===== config.mk =====
export PLATFORM = asap7
export DESIGN_NAME = data_sample_packer
export DESIGN_NICKNAME = d
export VERILOG_FILES = /design/src/rtl/data_sample_packer_pkg.sv /design/src/rtl/data_sample_packer_fifo.sv /design/src/rtl/data_sample_packer.sv
export SDC_FILE = /design/constraint.sdc
export NUM_CORES = 1
export LEC_CHECK = 0
export BUFFER_PORTS_ARGS = -buffer_cell BUFx4_ASAP7_75t_R
export CELL_PAD_IN_SITES_DETAIL_PLACEMENT = 1
export CELL_PAD_IN_SITES_GLOBAL_PLACEMENT = 1
export CORE_MARGIN = 1.2
export CORE_UTILIZATION = 50
export CORNER = WC
export DETAILED_ROUTE_END_ITERATION = 6
export GPL_ROUTABILITY_DRIVEN = 0
export PLACE_DENSITY_LB_ADDON = 0.1
export SLEW_MARGIN = 10
export SYNTH_ARGS = -nofsm -noshare
export SYNTH_HDL_FRONTEND = slang
export SYNTH_SLANG_ARGS = --single-unit

===== constraint.sdc =====
# times in ps, capacitances in fF
create_clock -name clk -period 1110 [get_ports clk]
set_input_delay 222 -clock clk [delete_from_list [all_inputs] [get_ports clk]]
set_output_delay 222 -clock clk [all_outputs]
set_load 2 [all_outputs]

===== src/rtl/data_sample_packer_pkg.sv =====
// Shared widths and helpers for the data sample packer slice.
package data_sample_packer_pkg;

   localparam int unsigned SAMPLE_W_DEF = 16;
   localparam int unsigned PACK_DEF     = 2;
   localparam int unsigned WORD_W_DEF   = SAMPLE_W_DEF * PACK_DEF;
   localparam int unsigned DROP_CNT_W   = 16;

   function automatic int unsigned log2_ceil(input int unsigned value);
      int unsigned r;
      r = 0;
      while ((64'd1 << r) < 64'(value)) r++;
      return r;
   endfunction

endpackage


===== src/rtl/data_sample_packer_fifo.sv =====
// First-word-fall-through FIFO: dout shows the head entry whenever empty is low.
module sync_fifo_fwft
   import data_sample_packer_pkg::*;
#(
   parameter int unsigned WIDTH = WORD_W_DEF,
   parameter int unsigned DEPTH = 8
) (
   input  logic                       clk,
   input  logic                       clk_rst,
   input  logic                       push,
   input  logic [WIDTH-1:0]           din,
   output logic                       full,
   input  logic                       pop,
   output logic [WIDTH-1:0]           dout,
   output logic                       empty,
   output logic [log2_ceil(DEPTH):0]  level
);

   localparam int unsigned AW    = log2_ceil(DEPTH);
   localparam int unsigned LVL_W = AW + 1;

   logic [WIDTH-1:0] mem_q [DEPTH];
   logic [AW-1:0]    wr_ptr_q, wr_ptr_d;
   logic [AW-1:0]    rd_ptr_q, rd_ptr_d;
   logic [AW:0]      level_q, level_d;
   logic             do_push, do_pop;

   assign empty   = (level_q == '0);
   assign full    = (level_q == LVL_W'(DEPTH));
   assign do_pop  = pop & ~empty;
   // A push into a full FIFO is taken only when the head leaves in the same cycle.
   assign do_push = push & (~full | do_pop);

   always_comb begin
      wr_ptr_d = wr_ptr_q;
      rd_ptr_d = rd_ptr_q;
      level_d  = level_q;
      if (do_push) wr_ptr_d = wr_ptr_q + AW'(1);
      if (do_pop)  rd_ptr_d = rd_ptr_q + AW'(1);
      case ({do_push, do_pop})
         2'b10:   level_d = level_q + LVL_W'(1);
         2'b01:   level_d = level_q - LVL_W'(1);
         default: level_d = level_q;
      endcase
   end

   always_ff @(posedge clk or posedge clk_rst) begin
      if (clk_rst) begin
         wr_ptr_q <= '0;
         rd_ptr_q <= '0;
         level_q  <= '0;
      end else begin
         wr_ptr_q <= wr_ptr_d;
         rd_ptr_q <= rd_ptr_d;
         level_q  <= level_d;
      end
   end

   always_ff @(posedge clk) begin
      if (do_push) mem_q[wr_ptr_q] <= din;
   end

   assign dout  = empty ? '0 : mem_q[rd_ptr_q];
   assign level = level_q;

endmodule


===== src/rtl/data_sample_packer.sv =====
// Captures one sample per data_clk rising edge, packs PACK samples per word and
// queues the words towards the SDRAM write path with drop accounting.
module data_sample_packer
   import data_sample_packer_pkg::*;
#(
   parameter int unsigned SAMPLE_W   = SAMPLE_W_DEF,
   parameter int unsigned PACK       = PACK_DEF,
   parameter int unsigned FIFO_DEPTH = 8
) (
   input  logic                            clk,
   input  logic                            clk_rst,
   input  logic                            data_clk,
   input  logic                            enable,
   input  logic [SAMPLE_W-1:0]             sample_in,
   output logic [SAMPLE_W*PACK-1:0]        out_data,
   output logic                            out_valid,
   input  logic                            out_ready,
   output logic                            overflow,
   output logic [DROP_CNT_W-1:0]           drop_cnt,
   output logic [31:0]                     sample_cnt,
   output logic [log2_ceil(FIFO_DEPTH):0]  fifo_level
);

   localparam int unsigned WORD_W = SAMPLE_W * PACK;
   localparam int unsigned IDX_W  = (PACK > 1) ? log2_ceil(PACK) : 1;
   localparam logic [IDX_W-1:0] LAST_IDX = IDX_W'(PACK - 1);

   logic                             dclk_q;
   logic [IDX_W-1:0]                 idx_q, idx_d;
   logic [PACK-1:0][SAMPLE_W-1:0]    slots_q, slots_d;
   logic [31:0]                      sample_cnt_q, sample_cnt_d;
   logic [DROP_CNT_W-1:0]            drop_cnt_q, drop_cnt_d;
   logic                             overflow_q, overflow_d;

   logic                             strobe, capture, complete;
   logic                             fifo_full, fifo_empty, pop, drop;
   logic [WORD_W-1:0]                word;

   assign strobe   = data_clk & ~dclk_q;
   assign capture  = strobe & enable;
   assign complete = capture & (idx_q == LAST_IDX);
   assign pop      = out_valid & out_ready;
   assign drop     = complete & fifo_full & ~pop;

   // The completing sample goes straight from the bus into the top slot of the pushed word.
   always_comb begin
      word = slots_q;
      word[(PACK-1)*SAMPLE_W +: SAMPLE_W] = sample_in;
   end

   always_comb begin
      idx_d        = idx_q;
      slots_d      = slots_q;
      sample_cnt_d = sample_cnt_q;
      drop_cnt_d   = drop_cnt_q;
      overflow_d   = overflow_q;
      if (!enable) begin
         idx_d = '0;
      end else if (capture) begin
         slots_d[idx_q] = sample_in;
         sample_cnt_d   = sample_cnt_q + 32'd1;
         idx_d          = (idx_q == LAST_IDX) ? '0 : idx_q + IDX_W'(1);
      end
      if (drop) begin
         overflow_d = 1'b1;
         if (drop_cnt_q != '1) drop_cnt_d = drop_cnt_q + DROP_CNT_W'(1);
      end
   end

   always_ff @(posedge clk or posedge clk_rst) begin
      if (clk_rst) begin
         dclk_q       <= 1'b0;
         idx_q        <= '0;
         slots_q      <= '0;
         sample_cnt_q <= '0;
         drop_cnt_q   <= '0;
         overflow_q   <= 1'b0;
      end else begin
         dclk_q       <= data_clk;
         idx_q        <= idx_d;
         slots_q      <= slots_d;
         sample_cnt_q <= sample_cnt_d;
         drop_cnt_q   <= drop_cnt_d;
         overflow_q   <= overflow_d;
      end
   end

   sync_fifo_fwft #(
      .WIDTH (WORD_W),
      .DEPTH (FIFO_DEPTH)
   ) u_fifo (
      .clk     (clk),
      .clk_rst (clk_rst),
      .push    (complete),
      .din     (word),
      .full    (fifo_full),
      .pop     (pop),
      .dout    (out_data),
      .empty   (fifo_empty),
      .level   (fifo_level)
   );

   assign out_valid  = ~fifo_empty;
   assign overflow   = overflow_q;
   assign drop_cnt   = drop_cnt_q;
   assign sample_cnt = sample_cnt_q;

endmodule


==> impl_metrics.csv, run 1 <==
group,metric,value,unit
min_path,min_from,"u_fifo.mem_q[4][12]$_DFFE_PP_",
setup_path,r2r_start,"u_fifo.level[0]$_DFFE_PP0P_",
clocking,clk_pin_slew,26,ps
sta,clock-skew-final,13.4,ps
sta,tns,0,ps
logic_synthesis,synth_top_cell_by_area,"DFFHQNx1",
min_path,min_path_type,"flip-flop to flip-flop",
setup_path,crit_slowest_cell,"BUFx5",
setup_path,start_kind,"flip-flop",
global_route,gr-total-overflow,0,
sta,period_share,0.853,
sta,rsz0062_at_grt,"no",
layout,fin_cells,1996,
pwr,ir_drop,2.34,mV
logic_synthesis,synth_flop_cell,"DFFHQNx1",
sta,relSlewSlack,0.143,
sta,slew_viol_final,0,
floorplan,dieWidth,23.9,um
floorplan,row_count,79,
sta,hold_viol,0,
pwr,p_sw,0.327,mW
pwr,seqPwrFrac,0.387,
setup_path,critical_path.n_buffers_inverters,3,
drt,wl_per_cell,2.55,um
clocking,postCtsHoldBufs,0,
setup_path,startpoint,"u_fifo.rd_ptr_q[0]$_DFFE_PP0P_",
pwr,clockPowerShare,0.210,
pwr,power.internal,0.686,mW
setup_path,criticalPathCategory,"flip-flop to output pin",
clocking,cts_setup_buffers,0,
setup_path,crit_path_cell_trace,"BUFx6f -> BUFx5 -> NAND2x1 -> OA211x2 -> OR3x1 -> AND3x1 -> BUFx4",
drt,vias_per_cell,7.71,
pwr,netSwitchingFraction,0.322,
clocking,htree_levels,1,
global_route,grtUsageTotal,0.107,
logic_synthesis,syn_area_per_cell,0.133,um^2
drt,drt-total-wl,5.10,mm
layout,layout.nets,1846,
floorplan,io_pins,107,
setup_path,crit_path_max_incr_delay,142,ps
place,dp.cells,1960,
layout,n_antenna_cell,0,
pwr,p_comb_frac,0.404,
logic_synthesis,synth.most_common_cell,"DFFHQNx1",
logic_synthesis,ys_ff_latch,333,
drt,num_vias,15400,
setup_path,cp_max_fo,83,
min_path,holdPathEnd,"u_fifo.mem_q[4][12]$_DFFE_PP_",
min_path,hold_path_depth,1,
layout,fillers,3099,
setup_path,critical-path-top-delay-family,"buffers and inverters",
setup_path,crit_required,888,ps
floorplan,die_h,23.9,um
logic_synthesis,ys_seq_area_frac,0.450,
clocking,clk_latency,131,ps
clocking,cts.path.max_buffers,3,
floorplan,dieArea,571,um^2
floorplan,core_area,457,um^2
sta,tightest_slew,274,ps
logic_synthesis,synth_cells,1741,
place,port_buffers,106,
clocking,cts_tree,"done",
setup_path,r2r-end,"u_fifo.level[2]$_DFFE_PP0P_",
logic_synthesis,synth_area_leaders,"DFFHQNx1, DFFASRHQNx1, NAND2x1",
clocking,ctsResizeCount,0,
clocking,cts_buffers,20,
sta,period_needed,947,ps
setup_path,r2r_cells,8,
pwr,p_leak,3070,nW
setup_path,worstPathArrival,725,ps
floorplan,initial_core_util,0.505,
global_route,first_global_vias,14300,
drt,drt_iter0_markers,341,
logic_synthesis,yosysWarnings,1,
setup_path,end_kind,"output pin",
job,drv_cap,0,
logic_synthesis,synth_common_cells,"DFFHQNx1, NAND2x1, INVx1, OA21x2, BUFx2",
clocking,clock-sinks,333,
place,dp_hpwl,3.33,mm
global_route,grt_max_degree,118,
layout,drive_above_1_share,0.354,
sta,fmax,1060,MHz
pwr,power_density,4070,nW/um^2
logic_synthesis,ys_async_sr_fraction,0.231,
sta,finalSetupViolations,0,
setup_path,rrSetupSlack,446,ps
run_status,status,"finished clean",
logic_synthesis,yosysUniqueCellTypes,29,
logic_synthesis,synth_area,231,um^2
drt,first_pass_iters,4,
drt,drc,0,
logic_synthesis,synthDominantCellAreaShare,0.323,
layout,area_delta_synth_final,8.05,%
clocking,ctsRootBufferMaster,"BUFx8",
global_route,grt_pass1_wl,7.83,mm
drt,drtAntennaViolNets,0,
-- power by group through the flow --
stage | combinational [mW] | sequential [mW] | clock, mW
floorplan | 0.350 | 0.387 | 0
global placement | 0.408 | 0.401 | 0
detailed placement | 0.411 | 0.402 | 0
CTS | 0.413 | 0.394 | 0.215
global route | 0.431 | 0.396 | 0.224
finish | 0.410 | 0.393 | 0.213
-- cell usage in the layout (no fill, tap or decap), types with 56 or more instances in the layout --
cell type	instances
OA211x2	130
TIEHIx1	77
OR3x1	65
AO21x1	56
NAND2x1	236
INVx1	189
BUFx4	106
DFFASRHQNx1	77
AOI21x1	109
DFFHQNx1	256
AND2x2	99
OA21x2	168
-- sequential cells by signal (all words and copies together) (netlist names) --
register         count
u_fifo.rd_ptr_q      3
idx_q                1
u_fifo.level         4
drop_cnt            16
u_fifo.wr_ptr_q      3
slots_q             16
overflow             1
dclk_q               1
u_fifo.mem_q       256
sample_cnt          32
-- cell type report --
type                            count  area [um^2]  area share
Clock buffer                       30         7.61      0.0305
Clock inverter                      6        0.714     0.00286
Inverter                          191         8.41      0.0337
Multi-Input combinational cell   1069          108       0.433
Sequential cell                   333          104       0.416
Tap cell                          158         4.61      0.0185
Tie cell                           77         3.37      0.0135
Timing Repair Buffer              132         13.1      0.0524
-- metal layers --
| layer | global-route usage | vias up | wire length (um) |
|---|---|---|---|
| M1 | - | 5777 | - |
| M2 | 0.262 | 8844 | 2090 |
| M3 | 0.219 | 670 | 2490 |
| M4 | 0.0245 | 92 | 406 |
| M5 | 0.0149 | 0 | 107 |
| M6 | 0 | 0 | 0 |
| M7 | 0 | - | 0 |
-- cell families after synthesis --
| family | synth area share |
|---|---|
| compound gates | 0.222 |
| fa+ha+maj | 0.000884 |
| buf+inv | 0.0829 |
| flops | 0.450 |
| simple gates | 0.212 |
| other cells | 0.000189 |
| xor+xnor | 0.0328 |
-- how the worst max path moves through the flow --
stage,endpoint,cells past startpoint,slack (ps)
after floorplan,out_data[28],7,479
after global placement,out_data[28],7,330
after detailed placement,out_data[28],7,320
after CTS,out_data[28],7,180
after global routing,out_data[13],7,145
final,out_data[8],7,163
-- worst register-to-register path, delay by kind of cell, from the launching register on --
kind,cells,stage delay [ps]
flops,1,121
xor+xnor,1,33
simple gates,4,284
buf+inv,1,120
compound gates,1,36
fa+ha+maj,1,40
-- metrics by stage --
step                      worst slack, ps  cell area (um^2)  utilization  power [mW]  hold WS (ps)
after floorplan                       479               234            -       0.736          76.7
after global placement                330               241        0.528       0.809          78.4
after detailed placement              320               241        0.528       0.813          79.5
after CTS                             180               250        0.546        1.02          79.8
after global routing                  145               250        0.546        1.05          81.4
final                                 163               250        0.546        1.02          78.6
(Power assumes the default switching activity.)
==> run 2: changes to the inputs <==
- CORE_MARGIN: 1.2 -> 0.5
- RECOVER_POWER: not set -> 100
==> impl_metrics.csv, run 2 (synthesized netlist as in run 1, its figures left out) <==
group,metric,value,unit
run_status,status,"finished, violations left",
run_status,violations,"slew limit",
pwr,ir_drop,2.20,mV
layout,largest_reg_flops,256,
clocking,clock-sinks,333,
sta,hold_viol,0,
floorplan,row_count,79,
layout,n_antenna_cell,0,
global_route,first_global_vias,14400,
setup_path,cp_max_fo,91,
floorplan,die_h,22.5,um
drt,vias_per_cell,7.71,
place,pre_cts_ws,307,ps
setup_path,end_kind,"output pin",
clocking,clk_latency,130,ps
layout,fin_cells,1998,
setup_path,startpoint,"u_fifo.rd_ptr_q[0]$_DFFE_PP0P_",
drt,wl_m4,378,um
sta,fmax,1050,MHz
pwr,fin_total_pwr,1.02,mW
sta,tns,0,ps
sta,slew_viol_final,103,
drt,drt_iter0_markers,370,
min_path,min_from,"u_fifo.mem_q[2][1]$_DFFE_PP_",
place,dp.cells,1958,
clocking,ctsRootBufferMaster,"BUFx8",
sta,finalSetupViolations,0,
drt,drtAntennaViolNets,0,
place,dp_hpwl,3.28,mm
clocking,cts.path.max_buffers,3,
clocking,cts_buffers,20,
sta,period_needed,952,ps
layout,drive_above_1_share,0.354,
floorplan,initial_core_util,0.505,
job,drv_cap,0,
pwr,power_density,4090,nW/um^2
drt,dr_wl_m3,2.54,mm
setup_path,start_kind,"flip-flop",
setup_path,criticalPathCategory,"flip-flop to output pin",
place,port_buffers,106,
floorplan,dieWidth,22.5,um
clocking,cts_tree,"done",
sta,relSlewSlack,-1.13,
setup_path,worstPathArrival,730,ps
sta,clock-skew-final,13.4,ps
drt,wl_m2,2.10,mm
clocking,htree_levels,1,
clocking,ctsResizeCount,0,
drt,drc,0,
layout,layout.nets,1848,
drt,num_vias,15400,
sta,period_share,0.858,
setup_path,r2r_start,"dclk_q$_DFF_PP0_",
pwr,p_leak,3070,nW
layout,fillers,3101,
layout,final_cell_mix,"DFFHQNx1, NAND2x1, INVx1, OA21x2, OA211x2",
layout,regMostFlops,"u_fifo.mem_q",
layout,area_delta_synth_final,8.00,%
sta,rsz0062_at_grt,"no",
global_route,grtUsageTotal,0.121,
clocking,postCtsHoldBufs,0,
global_route,grt_max_degree,92,
drt,drt-total-wl,5.09,mm
floorplan,io_pins,107,
floorplan,dieArea,506,um^2
sta,tightest_slew,680,ps
layout,layout_commonest_cell,"DFFHQNx1",
drt,first_pass_iters,3,
global_route,gr-total-overflow,0,
global_route,grt_pass1_wl,7.86,mm
floorplan,core_area,457,um^2
min_path,min_path_type,"flip-flop to flip-flop",
clocking,clk_pin_slew,24,ps
sta,setup_slack,158,ps
clocking,cts_setup_buffers,0,
setup_path,crit_required,888,ps
drt,wl_per_cell,2.55,um
==> run 2: path summary, 6_finish.rpt <==
| check | slack (ps) | endpoint | cells past startpoint |
|---|---|---|---|
| setup / recovery | 158 | out_data[10] | 7 |
| hold / removal | 80 | u_fifo.mem_q[2][1]$_DFFE_PP_ | 1 |
| max in group asynchronous | 493 | slots_q[13]$_DFFE_PP0P_ | 3 |
| hold reg to reg | 80 | u_fifo.mem_q[2][1]$_DFFE_PP_ | 1 |
| setup reg to reg | 394 | u_fifo.mem_q[2][21]$_DFFE_PP_ | 5 |
| min in group asynchronous | 292 | sample_cnt[18]$_DFFE_PP0P_ | 2 |
==> run 2: cell type report <==
| cell class | count | area [um^2] | area share |
|---|---|---|---|
| clock inverter | 3 | 0.175 | 0.000701 |
| tie | 77 | 3.37 | 0.0135 |
| sequential | 333 | 104 | 0.416 |
| clock buffer | 33 | 7.81 | 0.0313 |
| multi-input combinational | 1069 | 108 | 0.432 |
| inverter | 191 | 8.38 | 0.0336 |
| timing repair buffer | 134 | 13.5 | 0.0539 |
| tap | 158 | 4.61 | 0.0185 |
==> run 2: worst max-delay path, stage by stage, from the launching register on <==
cell         delay [ps]
DFFASRHQNx1          96
BUFx5               132
BUFx5               131
NAND2x1              26
OA211x2              57
OR3x1                48
AND3x1               30
BUFx4                43
==> run 2: power by group <==
part           total (mW)  internal, mW  switching (mW)
sequential          0.394         0.352          0.0408
clock               0.210         0.113          0.0963
combinational       0.418         0.224           0.191
total                1.02         0.690           0.328
==> run 2: metal layers <==
layer  vias to the layer above  GRT usage  share of wire
M1                        5781          -              -
M2                        8887      0.301           0.41
M3                         660      0.253           0.50
M4                          83     0.0187          0.074
M5                           0     0.0150          0.014
M6                           0          0              0
M7                           -          0              0
==> run 2: metrics by stage <==
step                      hold WS [ps]   util  instance area [um^2]
after floorplan                   76.7      -                   234
after global placement            78.1  0.527                   241
after detailed placement          79.6  0.527                   241
after CTS                         79.7  0.545                   249
after global routing              81.4  0.546                   249
final                             79.6  0.546                   249
